`src/rtl/bip_control_unit_if.sv`:
```
// Sequencer-side bundle for the BIP core: PC load port, fetched instruction, datapath strobes and status.
// Combinational strobes qualified by state; no backpressure, the core consumes every strobe in the cycle it is issued.
interface bip_control_unit_if #(
    parameter int AB  = 11,
    parameter int OPW = 5,
    parameter int CW  = 32
);
    logic              start;
    logic [AB-1:0]     pc_addr;
    logic [OPW+AB-1:0] instr;
    logic              WrPC;
    logic [AB-1:0]     address_bus;
    logic [AB-1:0]     operand;
    logic [1:0]        SelA;
    logic              SelB;
    logic              Op;
    logic              WrAcc;
    logic              WrRam;
    logic              RdRam;
    logic              busy;
    logic              done;
    logic [CW-1:0]     clk_count;

    modport master (
        input  start, pc_addr, instr,
        output WrPC, address_bus, operand, SelA, SelB, Op,
               WrAcc, WrRam, RdRam, busy, done, clk_count
    );

    modport slave (
        output start, pc_addr, instr,
        input  WrPC, address_bus, operand, SelA, SelB, Op,
               WrAcc, WrRam, RdRam, busy, done, clk_count
    );
endinterface

```
`src/rtl/bip_control_unit.sv`:
```
// BIP instruction sequencer: two-cycle fetch/execute loop, every instruction takes exactly 2 cycles.
// Strobes are combinational from state and IR; no backpressure, start is only sampled in IDLE/HALT.
module bip_control_unit #(
    parameter int AB  = 11,
    parameter int OPW = 5,
    parameter int CW  = 32
) (
    input  logic                  clk,
    input  logic                  rst_n,
    bip_control_unit_if.master    bus
);
    localparam int IW = OPW + AB;

    localparam logic [OPW-1:0] OP_HLT  = OPW'(0);
    localparam logic [OPW-1:0] OP_STO  = OPW'(1);
    localparam logic [OPW-1:0] OP_LD   = OPW'(2);
    localparam logic [OPW-1:0] OP_LDI  = OPW'(3);
    localparam logic [OPW-1:0] OP_ADD  = OPW'(4);
    localparam logic [OPW-1:0] OP_ADDI = OPW'(5);
    localparam logic [OPW-1:0] OP_SUB  = OPW'(6);
    localparam logic [OPW-1:0] OP_SUBI = OPW'(7);

    typedef enum logic [1:0] {IDLE, FETCH, EXEC, HALT} state_t;

    state_t          state_q, state_d;
    logic [IW-1:0]   ir_q;
    logic [CW-1:0]   cnt_q;
    logic [OPW-1:0]  opcode;
    logic            launch;
    logic            running;

    logic            wr_pc;
    logic [AB-1:0]   next_pc;
    logic [1:0]      sel_a;
    logic            sel_b;
    logic            alu_op;
    logic            wr_acc;
    logic            wr_ram;
    logic            rd_ram;

    assign opcode  = ir_q[IW-1 -: OPW];
    assign running = (state_q == FETCH) || (state_q == EXEC);
    assign launch  = ((state_q == IDLE) || (state_q == HALT)) && bus.start;

    always_ff @(posedge clk or negedge rst_n) begin
        if (!rst_n) begin
            state_q <= IDLE;
            ir_q    <= '0;
            cnt_q   <= '0;
        end else begin
            state_q <= state_d;
            if (state_q == FETCH) begin
                ir_q <= bus.instr;
            end
            // Statistics counter saturates so long programs never appear short.
            if (launch) begin
                cnt_q <= '0;
            end else if (running && (cnt_q != {CW{1'b1}})) begin
                cnt_q <= cnt_q + CW'(1);
            end
        end
    end

    always_comb begin
        state_d = state_q;
        wr_pc   = 1'b0;
        next_pc = '0;
        sel_a   = 2'b00;
        sel_b   = 1'b0;
        alu_op  = 1'b0;
        wr_acc  = 1'b0;
        wr_ram  = 1'b0;
        rd_ram  = 1'b0;
        case (state_q)
            IDLE, HALT: begin
                if (bus.start) begin
                    wr_pc   = 1'b1;
                    state_d = FETCH;
                end
            end
            FETCH: begin
                state_d = EXEC;
            end
            EXEC: begin
                state_d = FETCH;
                wr_pc   = 1'b1;
                next_pc = bus.pc_addr + AB'(1);
                case (opcode)
                    OP_HLT: begin
                        wr_pc   = 1'b0;
                        next_pc = '0;
                        state_d = HALT;
                    end
                    OP_STO: wr_ram = 1'b1;
                    OP_LD: begin
                        rd_ram = 1'b1;
                        wr_acc = 1'b1;
                    end
                    OP_LDI: begin
                        sel_a  = 2'b01;
                        wr_acc = 1'b1;
                    end
                    OP_ADD: begin
                        rd_ram = 1'b1;
                        sel_a  = 2'b10;
                        wr_acc = 1'b1;
                    end
                    OP_ADDI: begin
                        sel_b  = 1'b1;
                        sel_a  = 2'b10;
                        wr_acc = 1'b1;
                    end
                    OP_SUB: begin
                        rd_ram = 1'b1;
                        alu_op = 1'b1;
                        sel_a  = 2'b10;
                        wr_acc = 1'b1;
                    end
                    OP_SUBI: begin
                        sel_b  = 1'b1;
                        alu_op = 1'b1;
                        sel_a  = 2'b10;
                        wr_acc = 1'b1;
                    end
                    default: ;
                endcase
            end
            default: state_d = IDLE;
        endcase
    end

    assign bus.WrPC        = wr_pc;
    assign bus.address_bus = next_pc;
    assign bus.operand     = ir_q[AB-1:0];
    assign bus.SelA        = sel_a;
    assign bus.SelB        = sel_b;
    assign bus.Op          = alu_op;
    assign bus.WrAcc       = wr_acc;
    assign bus.WrRam       = wr_ram;
    assign bus.RdRam       = rd_ram;
    assign bus.busy        = running;
    assign bus.done        = (state_q == HALT);
    assign bus.clk_count   = cnt_q;
endmodule

```
`src/flat_wrapper.sv`:
```
// flat-port wrapper written by rule: the top's interface ports become plain ports
module bip_control_unit_flat 
#(
    parameter int AB  = 11,
    parameter int OPW = 5,
    parameter int CW  = 32
)
  (clk, rst_n, bus_start, bus_pc_addr, bus_instr, bus_WrPC, bus_address_bus, bus_operand, bus_SelA, bus_SelB, bus_Op, bus_WrAcc, bus_WrRam, bus_RdRam, bus_busy, bus_done, bus_clk_count);
  bip_control_unit_if #(.AB(AB), .OPW(OPW), .CW(CW)) bus_i ();
  input  logic clk;
  input  logic rst_n;
  input wire logic [$bits(bus_i.start)-1:0] bus_start;
  input wire logic [$bits(bus_i.pc_addr)-1:0] bus_pc_addr;
  input wire logic [$bits(bus_i.instr)-1:0] bus_instr;
  output wire logic [$bits(bus_i.WrPC)-1:0] bus_WrPC;
  output wire logic [$bits(bus_i.address_bus)-1:0] bus_address_bus;
  output wire logic [$bits(bus_i.operand)-1:0] bus_operand;
  output wire logic [$bits(bus_i.SelA)-1:0] bus_SelA;
  output wire logic [$bits(bus_i.SelB)-1:0] bus_SelB;
  output wire logic [$bits(bus_i.Op)-1:0] bus_Op;
  output wire logic [$bits(bus_i.WrAcc)-1:0] bus_WrAcc;
  output wire logic [$bits(bus_i.WrRam)-1:0] bus_WrRam;
  output wire logic [$bits(bus_i.RdRam)-1:0] bus_RdRam;
  output wire logic [$bits(bus_i.busy)-1:0] bus_busy;
  output wire logic [$bits(bus_i.done)-1:0] bus_done;
  output wire logic [$bits(bus_i.clk_count)-1:0] bus_clk_count;
  assign bus_i.start = bus_start;
  assign bus_i.pc_addr = bus_pc_addr;
  assign bus_i.instr = bus_instr;
  assign bus_WrPC = bus_i.WrPC;
  assign bus_address_bus = bus_i.address_bus;
  assign bus_operand = bus_i.operand;
  assign bus_SelA = bus_i.SelA;
  assign bus_SelB = bus_i.SelB;
  assign bus_Op = bus_i.Op;
  assign bus_WrAcc = bus_i.WrAcc;
  assign bus_WrRam = bus_i.WrRam;
  assign bus_RdRam = bus_i.RdRam;
  assign bus_busy = bus_i.busy;
  assign bus_done = bus_i.done;
  assign bus_clk_count = bus_i.clk_count;
  bip_control_unit #(.AB(AB), .OPW(OPW), .CW(CW)) u_core (.clk(clk), .rst_n(rst_n), .bus(bus_i));
endmodule
```
`config.mk`:
```
export PLATFORM = ihp-sg13g2
export DESIGN_NAME = bip_control_unit_flat
export DESIGN_NICKNAME = d
export VERILOG_FILES = /design/src/rtl/bip_control_unit_if.sv /design/src/rtl/bip_control_unit.sv /design/src/flat_wrapper.sv
export SDC_FILE = /design/constraint.sdc
export NUM_CORES = 1
export LEC_CHECK = 0
export ABC_AREA = 1
export ABC_CLOCK_PERIOD_IN_PS = 2700
export BUFFER_PORTS_ARGS = -buffer_cell sg13g2_buf_2
export CAP_MARGIN = 10
export CORE_ASPECT_RATIO = 1.25
export CORE_MARGIN = 20
export CORE_UTILIZATION = 48
export DETAILED_ROUTE_END_ITERATION = 7
export PLACE_DENSITY_LB_ADDON = 0.15
export REMOVE_ABC_BUFFERS = 1
export SLEW_MARGIN = 10
export SYNTH_ARGS = -nofsm -noshare
export SYNTH_HDL_FRONTEND = slang
export SYNTH_SLANG_ARGS = --single-unit
```
`constraint.sdc`:
```
create_clock -name clk -period 2.7 [get_ports clk]
set_input_delay 0.54 -clock clk [delete_from_list [all_inputs] [get_ports clk]]
set_output_delay 0.54 -clock clk [all_outputs]
set_load 0.02 [all_outputs]
```
==> impl_metrics.py, run 1 <==
metrics = {
    "setup_path": {
        "crit_type": "register to register",
        "cp_data_arrival_time_ps": 2730,
        "critPathMostFrequentCell": "buf_1",
        "crit_fanout": 2,
        "start_kind": "register",
        "cp.required_ps": 2810,
        "crit_slowest_cell": "dfrbpq_2",
        "cpPeakStageDelay_ps": 200,
        "cp-end-kind": "register",
    },
    "cells_and_area": {
        "multi_input_area_um2": 2320,
        "drive_above_1_share": 0.270,
        "n_antenna_cell": 0,
        "register_area_um2": 2460,
        "nNetsFinal": 555,
        "syn_to_final_growth_pct": 29.6,
        "nFillCells": 568,
    },
    "detailed_routing": {
        "drt_iter0_drc": 153,
        "num_vias": 2819,
        "routed_via_density": 5.33,
        "drt_pass1_iterations": 4,
        "drt_wl_total_um": 11500,
        "detail_route.wl_per_cell_um": 21.7,
        "drtAntennaViolNets": 0,
        "route.detailed.drc": 0,
    },
    "synth": {
        "netlist_area_um2": 5170,
        "yosysWarningCount": 1,
        "netlist.area_leader.share": 0.474,
        "avgSynthCellArea_um2": 14.0,
        "ys_seq_elements": 50,
        "yosys.area.top_type": "dfrbpq_1",
        "syn_inst": 370,
        "synth_cell_type_count": 22,
        "ys_top_cells_by_area": "dfrbpq_1 47%, nand2_1 10%, nand3_1 6.0%",
        "ys_seq_area_frac": 0.474,
        "synthFlopType": "dfrbpq_1",
    },
    "timing": {
        "relSlewSlack": 0.862,
        "tightest_slew_ps": 345,
        "setup_violations": 0,
        "fin_hold_ws_ps": 319,
        "drv_fanout": 0,
        "drv_slew": 0,
        "tns_ps": 0,
        "fmax_mhz": 383,
        "finalHoldViolations": 0,
        "timing.final.crit_share": 0.968,
        "rsz0062_at_grt": "true",
        "min_period_ps": 2610,
        "clock_skew_ps": 7.12,
        "layout_setup_ws_ps": 86.8,
    },
    "run_status": {
        "status": "complete, no violations",
    },
    "grt": {
        "globalRouteTotalUtil": 0.0728,
        "grt_max_degree": 9,
        "grt_pass1_vias": 2658,
        "grt_antenna_before_repair": 0,
        "grt_overflow": 0,
        "grt_pass1_wl_um": 17000,
    },
    "power": {
        "p_per_area_nw_per_um2": 367,
        "leakagePower_nw": 245,
        "ir_drop_v": 0.00339,
    },
    "run": {
        "cap_violations": 0,
    },
    "clock_tree": {
        "cts-root-buf": "buf_4",
        "clk_path_buf_depth": 2,
        "clock-sinks": 50,
        "cts_tree": "built",
        "insertion_delay_ps": 230,
        "cts_buffers": 9,
        "ctsHoldBuffers": 0,
        "clk_pin_slew_worst_paths_ps": 50,
        "htree_levels": 3,
    },
    "floorplanning": {
        "io_pins": 94,
        "tapCellCount": 0,
        "start_util": 0.509,
        "die-area_um2": 20700,
        "die_height_um": 156,
        "die_w_um": 133,
        "placementRows": 29,
        "core_um2": 10200,
    },
    "placement": {
        "dpl.hpwl_um": 8830,
        "pre_cts_ws_ps": 18.3,
        "routabilityCongestion": 0.562,
        "io_buffers": 93,
    },
    "min_path": {
        "min-delay-path-class": "register to register",
    },
}
[flip-flops by register name, summed over array words and instances, names as in the netlist]
signal                count
u_core.state_q            2
u_core.bus.clk_count     32
u_core.ir_q              16
[cells by family after synthesis]
kind of cell / share of synthesized area
muxes: 0.0456
DFF: 0.474
AOI/OAI and AO/OA: 0.0274
xor gates and xnor gates: 0.0197
and+or+nand+nor: 0.343
buffers and inverters: 0.0909
[worst max-delay path, delay by kind of cell (launching register included)]
kind / cells / cell delay (ps)
simple gates: 4 / 280
buf+inv: 30 / 1940
compound gates: 1 / 70
flops: 1 / 200
[area by class of cell]
type | count | share of cell area
clock buffers | 9 | 0.0195
flip-flops and latches | 50 | 0.367
repair buffers | 170 | 0.222
multi-input cells | 245 | 0.347
inverters | 49 | 0.0401
clock inverters | 6 | 0.00488
[cells in the mapped netlist, drive strengths merged (4+ instances only)]
library cell / number
nand2: 77
dfrbpq: 50
inv: 49
nor2: 41
nor3: 39
nand3: 34
buf: 26
mux2: 13
nand4: 12
a21oi: 7
o21ai: 7
xnor2: 4
[what timing repair did]
item	4_1_cts	5_1_grt
gates resized for setup	0	40
setup buffers	0	43
hold endpoints to repair	0	0
setup endpoints to repair	0	31
[path summary, 6_finish.rpt]
check / from / to / slack [ps] / depth (start not counted)
setup / recovery: u_core.bus.clk_count[0]$_DFFE_PN0P_ / u_core.bus.clk_count[3]$_DFFE_PN0P_ / 90 / 35
hold / removal: u_core.ir_q[7]$_DFFE_PN0P_ / u_core.ir_q[7]$_DFFE_PN0P_ / 320 / 1
setup reg to reg: u_core.bus.clk_count[0]$_DFFE_PN0P_ / u_core.bus.clk_count[3]$_DFFE_PN0P_ / 90 / 35
hold reg to reg: u_core.ir_q[7]$_DFFE_PN0P_ / u_core.ir_q[7]$_DFFE_PN0P_ / 320 / 1
max in group asynchronous: rst_n / u_core.bus.clk_count[8]$_DFFE_PN0P_ / 1570 / 3
min in group asynchronous: rst_n / u_core.ir_q[13]$_DFFE_PN0P_ / 540 / 1
[through the flow]
step                      utilization  total power, mW  std cells  cell area [um2]
final                           0.660             2.46        529             6700
after detailed placement        0.597             2.02        472             6070
after CTS                       0.613             2.31        487             6230
after global routing            0.660             2.58        529             6700
after global placement          0.597             2.01        472             6070
after floorplan                     -             1.70        344             4970
[metal layers]
metal	wire (um)	global-route usage	up-vias
Metal1	-	-	1545
Metal2	6550	0.202	1232
Metal3	4670	0.103	42
Metal4	252	0	0
Metal5	0	0	-
[report_power, final]
group | switching [mW] | internal, mW
clock | 0.161 | 0.130
sequential | 0.0584 | 1.22
combinational | 0.498 | 0.393
[placed cells by master, fill, tap and decap left out, types with 2 or more instances in the layout]
master	Yosys	final
buf_2	4	95
a21oi_1	7	7
buf_1	21	70
inv_1	49	54
nand2_2	3	23
nand3_1	34	34
buf_4	1	9
nand2_1	74	54
nor2b_1	3	3
dfrbpq_1	50	46
mux2_1	13	13
xnor2_1	4	4
dfrbpq_2	0	4
nor3_2	6	6
xor2_1	3	3
nand4_1	12	12
nand2b_1	2	2
o21ai_1	7	7
nor3_1	33	33
nor2_1	41	41
buf_8	0	5
Power figures use the tool's default switching activity.
==> run 2, diff against run 1 <==
--- a/config.mk
+++ b/config.mk
@@ -15,6 +15,7 @@
 export DETAILED_ROUTE_END_ITERATION = 7
 export PLACE_DENSITY_LB_ADDON = 0.15
 export REMOVE_ABC_BUFFERS = 1
+export SETUP_SLACK_MARGIN = 0.15
 export SLEW_MARGIN = 10
 export SYNTH_ARGS = -nofsm -noshare
 export SYNTH_HDL_FRONTEND = slang
==> impl_metrics.py, run 2 (same netlist as run 1, synthesis figures left out) <==
metrics = {
    "setup_path": {
        "start_kind": "register",
        "cp_data_arrival_time_ps": 2570,
        "cp-end-kind": "register",
        "cp.required_ps": 2810,
        "crit_slowest_cell": "dfrbpq_2",
        "crit_fanout": 2,
        "crit_type": "register to register",
        "cpPeakStageDelay_ps": 200,
        "critPathMostFrequentCell": "buf_1",
    },
    "power": {
        "combinationalPowerShare": 0.352,
        "p_per_area_nw_per_um2": 365,
        "p_switching_mw": 0.706,
        "leakagePower_nw": 246,
        "clkPwrFrac": 0.120,
        "intPower_mw": 1.71,
        "ir_drop_v": 0.00350,
        "p_seq_frac": 0.528,
        "switching_share": 0.292,
        "finalPower_mw": 2.42,
    },
    "timing": {
        "relSlewSlack": 0.857,
        "timing.final.crit_share": 0.910,
        "rsz0062_at_grt": "true",
        "clock_skew_ps": 8.20,
        "drv_slew": 0,
        "min_period_ps": 2460,
        "setup_violations": 0,
        "fmax_mhz": 407,
        "drv_fanout": 0,
        "finalHoldViolations": 0,
        "tightest_slew_ps": 359,
    },
    "floorplanning": {
        "start_util": 0.509,
        "io_pins": 94,
        "placementRows": 29,
        "die_w_um": 133,
        "die-area_um2": 20700,
        "tapCellCount": 0,
        "die_height_um": 156,
        "core_um2": 10200,
    },
    "placement": {
        "dp_cells": 472,
        "io_buffers": 93,
        "routabilityCongestion": 0.562,
        "dpl.hpwl_um": 8830,
    },
    "cells_and_area": {
        "instances_no_fill": 529,
        "drive_above_1_share": 0.244,
        "mostFrequentLayoutCells": "95 x buf_2, 71 x buf_1, 69 x nand2_1",
        "layout_commonest_cell": "buf_2",
        "syn_to_final_growth_pct": 28.2,
        "nFillCells": 579,
        "largest_reg_flops": 32,
        "n_antenna_cell": 0,
        "nNetsFinal": 555,
    },
    "clock_tree": {
        "insertion_delay_ps": 230,
        "cts_tree": "built",
        "cts_buffers": 9,
        "clock-sinks": 50,
        "htree_levels": 3,
        "cts-root-buf": "buf_4",
        "clk_pin_slew_worst_paths_ps": 50,
        "clk_path_buf_depth": 2,
        "ctsHoldBuffers": 0,
    },
    "detailed_routing": {
        "num_vias": 2844,
        "drtAntennaViolNets": 0,
        "drt_iter0_drc": 159,
        "route.detailed.drc": 0,
        "drt_pass1_iterations": 4,
        "detail_route.wl_per_cell_um": 21.8,
        "drt_wl_total_um": 11500,
        "routed_via_density": 5.38,
    },
    "grt": {
        "grt_max_degree": 9,
        "globalRouteTotalUtil": 0.0734,
        "grt_pass1_vias": 2686,
        "grt_overflow": 0,
        "grt_pass1_wl_um": 17100,
        "grt_antenna_before_repair": 0,
    },
    "run_status": {
        "status": "complete, no violations",
    },
    "run": {
        "cap_violations": 0,
    },
    "min_path": {
        "min-delay-path-class": "register to register",
    },
}
## run 2: what timing repair did
| item | CTS | global route |
|---|---|---|
| setup endpoints to repair | 25 | 32 |
| gates cloned | 0 | 0 |
| pin swaps | 1 | 3 |
| setup buffers | 4 | 38 |
| gates resized for setup | 0 | 24 |
## run 2: metrics by stage
stage	util	cell area (um2)	setup WS [ps]	TNS (ps)	hold WS (ps)
after floorplan	-	4970	-337	-8180	284
after global placement	0.597	6070	170	0	302
after detailed placement	0.597	6070	18.3	0	310
after CTS	0.616	6260	190	0	323
after global routing	0.653	6630	53.2	0	336
final	0.653	6630	243	0	319
## run 2: layout make-up
type | count | area, um2 | area share
Clock buffer | 9 | 131 | 0.0197
Inverter | 49 | 270 | 0.0408
Clock inverter | 6 | 32.7 | 0.00493
Sequential cell | 50 | 2460 | 0.371
Multi-Input combinational cell | 245 | 2280 | 0.343
Timing Repair Buffer | 170 | 1460 | 0.221
## run 2: final timing paths
| check | start | endpoint | slack, ps | depth (start not counted) |
|---|---|---|---|---|
| max | u_core.bus.clk_count[0]$_DFFE_PN0P_ | u_core.bus.clk_count[3]$_DFFE_PN0P_ | 240 | 32 |
| min | u_core.ir_q[7]$_DFFE_PN0P_ | u_core.ir_q[7]$_DFFE_PN0P_ | 320 | 1 |
| max reg2reg | u_core.bus.clk_count[0]$_DFFE_PN0P_ | u_core.bus.clk_count[3]$_DFFE_PN0P_ | 240 | 32 |
| min reg2reg | u_core.ir_q[7]$_DFFE_PN0P_ | u_core.ir_q[7]$_DFFE_PN0P_ | 320 | 1 |
| max in group asynchronous | rst_n | u_core.bus.clk_count[8]$_DFFE_PN0P_ | 1570 | 3 |
| min in group asynchronous | rst_n | u_core.ir_q[13]$_DFFE_PN0P_ | 540 | 1 |
## run 2: per-layer routing
layer	GRT usage	wire length (um)	vias to the layer above
Metal5	0	43	-
Metal3	0.104	4670	65
Metal1	-	-	1545
Metal4	0	489	2
Metal2	0.203	6330	1232
## run 2: power groups by stage
stage               clock network [mW]  registers (mW)  logic (mW)
global placement                     0            1.29       0.722
global route                     0.330            1.29       0.929
detailed placement                   0            1.29       0.727
CTS                              0.304            1.28       0.730
finish                           0.291            1.28       0.851
floorplan                            0            1.34       0.361
## run 2: critical path: cells and delay by family, from the launching register on
kind	cells	cell delay, ps
AND/OR/NAND/NOR	4	290
AO/OA/AOI/OAI	1	60
buffers and inverters	27	1790
flip-flops	1	200
==> run 3, diff against run 2 <==
--- a/config.mk
+++ b/config.mk
@@ -7,7 +7,7 @@
 export LEC_CHECK = 0
 export ABC_AREA = 1
 export ABC_CLOCK_PERIOD_IN_PS = 2700
-export BUFFER_PORTS_ARGS = -buffer_cell sg13g2_buf_2
+export BUFFER_PORTS_ARGS = -buffer_cell sg13g2_buf_4
 export CAP_MARGIN = 10
 export CORE_ASPECT_RATIO = 1.25
 export CORE_MARGIN = 20
==> impl_metrics.py, run 3 (same netlist as run 1, synthesis figures left out) <==
metrics = {
    "run_status": {
        "status": "complete, no violations",
    },
    "setup_path": {
        "cp_data_arrival_time_ps": 2590,
        "cp-end-kind": "register",
        "crit_type": "register to register",
        "cp.required_ps": 2820,
        "start_kind": "register",
        "crit_fanout": 6,
        "r2r_cells": 18,
    },
    "cells_and_area": {
        "layout_commonest_cell": "buf_4",
        "nNetsFinal": 528,
        "syn_to_final_growth_pct": 36.3,
        "drive_above_1_share": 0.305,
        "nFillCells": 508,
        "register_area_um2": 2460,
        "largest_reg_flops": 32,
        "mostFrequentLayoutCells": "103 x buf_4, 52 x inv_1, 49 x nand2_1",
        "n_antenna_cell": 0,
        "multi_input_area_um2": 2350,
    },
    "placement": {
        "io_buffers": 93,
        "dpl.hpwl_um": 8820,
        "routabilityCongestion": 0.559,
    },
    "min_path": {
        "worstHoldPathCells": 2,
        "min-delay-path-class": "register to register",
    },
    "power": {
        "leakagePower_nw": 245,
        "finalPower_mw": 2.51,
        "ir_drop_v": 0.00350,
        "p_per_area_nw_per_um2": 357,
    },
    "run": {
        "cap_violations": 0,
    },
    "floorplanning": {
        "die_height_um": 156,
        "die-area_um2": 20700,
        "tapCellCount": 0,
        "die_w_um": 133,
        "start_util": 0.509,
        "io_pins": 94,
        "core_um2": 10200,
        "placementRows": 29,
    },
    "clock_tree": {
        "clock-sinks": 50,
        "htree_levels": 3,
        "insertion_delay_ps": 230,
        "cts_tree": "built",
        "clk_pin_slew_worst_paths_ps": 50,
        "ctsHoldBuffers": 0,
        "cts-root-buf": "buf_4",
        "cts_buffers": 9,
        "clk_path_buf_depth": 2,
    },
    "timing": {
        "drv_slew": 0,
        "min_period_ps": 2470,
        "tns_ps": 0,
        "clock_skew_ps": 5.11,
        "fmax_mhz": 404,
        "rsz0062_at_grt": "true",
        "relSlewSlack": 0.873,
        "timing.final.crit_share": 0.916,
        "tightest_slew_ps": 317,
        "drv_fanout": 0,
        "finalHoldViolations": 0,
        "setup_violations": 0,
    },
    "detailed_routing": {
        "wl_metal2_um": 6290,
        "wl_metal4_um": 374,
        "drt_wl_total_um": 11200,
        "drtAntennaViolNets": 0,
        "routed_via_density": 5.33,
        "route.detailed.drc": 0,
        "route.metal3.wl_um": 4550,
        "num_vias": 2677,
        "detail_route.wl_per_cell_um": 22.3,
        "drt_iter0_drc": 130,
        "drt_pass1_iterations": 5,
    },
    "grt": {
        "grt_max_degree": 9,
        "grt_antenna_before_repair": 0,
        "globalRouteTotalUtil": 0.0728,
        "grt_pass1_vias": 2641,
        "grt_pass1_wl_um": 16900,
        "grt_overflow": 0,
    },
}
==> run 3: cell count changes in the layout (fill, tap and decap cells not counted) <==
cell and change:
nand2_1 -20, nand2_2 +20, buf_4 +93, buf_2 -92
inv_2 +1, inv_1 -1, buf_8 +2, buf_1 -30
==> run 3: layout make-up <==
| class | instances | share of cell area |
|---|---|---|
| clock buffers | 9 | 0.0185 |
| clock inverters | 6 | 0.00463 |
| multi-input cells | 245 | 0.333 |
| inverters | 49 | 0.0386 |
| repair buffers | 143 | 0.256 |
| flip-flops and latches | 50 | 0.349 |
==> run 3: final timing paths <==
kind / from / to / slack, ps
worst min-delay path: u_core.state_q[1]$_DFFE_PN0P_ / u_core.state_q[1]$_DFFE_PN0P_ / 310
worst min register to register: u_core.state_q[1]$_DFFE_PN0P_ / u_core.state_q[1]$_DFFE_PN0P_ / 310
max in group asynchronous: rst_n / u_core.bus.clk_count[2]$_DFFE_PN0P_ / 1480
worst max-delay path: u_core.bus.clk_count[3]$_DFFE_PN0P_ / u_core.bus.clk_count[11]$_DFFE_PN0P_ / 230
min in group asynchronous: rst_n / u_core.ir_q[12]$_DFFE_PN0P_ / 510
worst max register to register: u_core.bus.clk_count[3]$_DFFE_PN0P_ / u_core.bus.clk_count[11]$_DFFE_PN0P_ / 230
==> run 3: stage by stage <==
stage,instances,cell area [um2],worst slack (ps),utilization,hold WS (ps)
2_1_floorplan,344,4970,-337,-,284
3_3_place_gp,468,6540,186,0.644,298
3_5_place_dp,468,6540,15.4,0.644,307
4_1_cts,487,6740,172,0.663,321
5_1_grt,502,7050,-9.02,0.694,336
6_report,502,7050,226,0.694,315
==> run 3: what timing repair did <==
item	4_1_cts	5_1_grt
setup endpoints to repair	29	32
setup buffers	4	15
resized for setup	1	51
gates cloned	0	0
pin swaps	2	2
hold endpoints to repair	0	0
==> run 3: worst max-delay path, cell delays in order, from the launching register on <==
cell,delay [ps]
dfrbpq_2,210
inv_1,50
nor3_2,110
nand4_1,170
nor3_2,130
nand4_1,170
nor3_2,130
nand4_1,180
nor3_2,120
nand4_1,170
nor3_2,120
nand3_1,140
nor3_2,100
nand3_1,130
nand2_2,90
nand2_2,140
buf_8,130
nand2_1,40
nand2_1,40
==> run 3: report_power, final <==
group / total (mW) / internal, mW / switching (mW)
Clock: 0.287 / 0.129 / 0.157
Combinational: 0.947 / 0.455 / 0.491
Sequential: 1.28 / 1.22 / 0.0632
Total: 2.51 / 1.80 / 0.711
==> run 3: routing by layer <==
| metal | share of wire | vias to the layer above | track usage |
|---|---|---|---|
| Metal5 | 0 | - | 0 |
| Metal2 | 0.56 | 1140 | 0.198 |
| Metal4 | 0.033 | 0 | 0.00115 |
| Metal1 | - | 1479 | - |
| Metal3 | 0.41 | 58 | 0.105 |
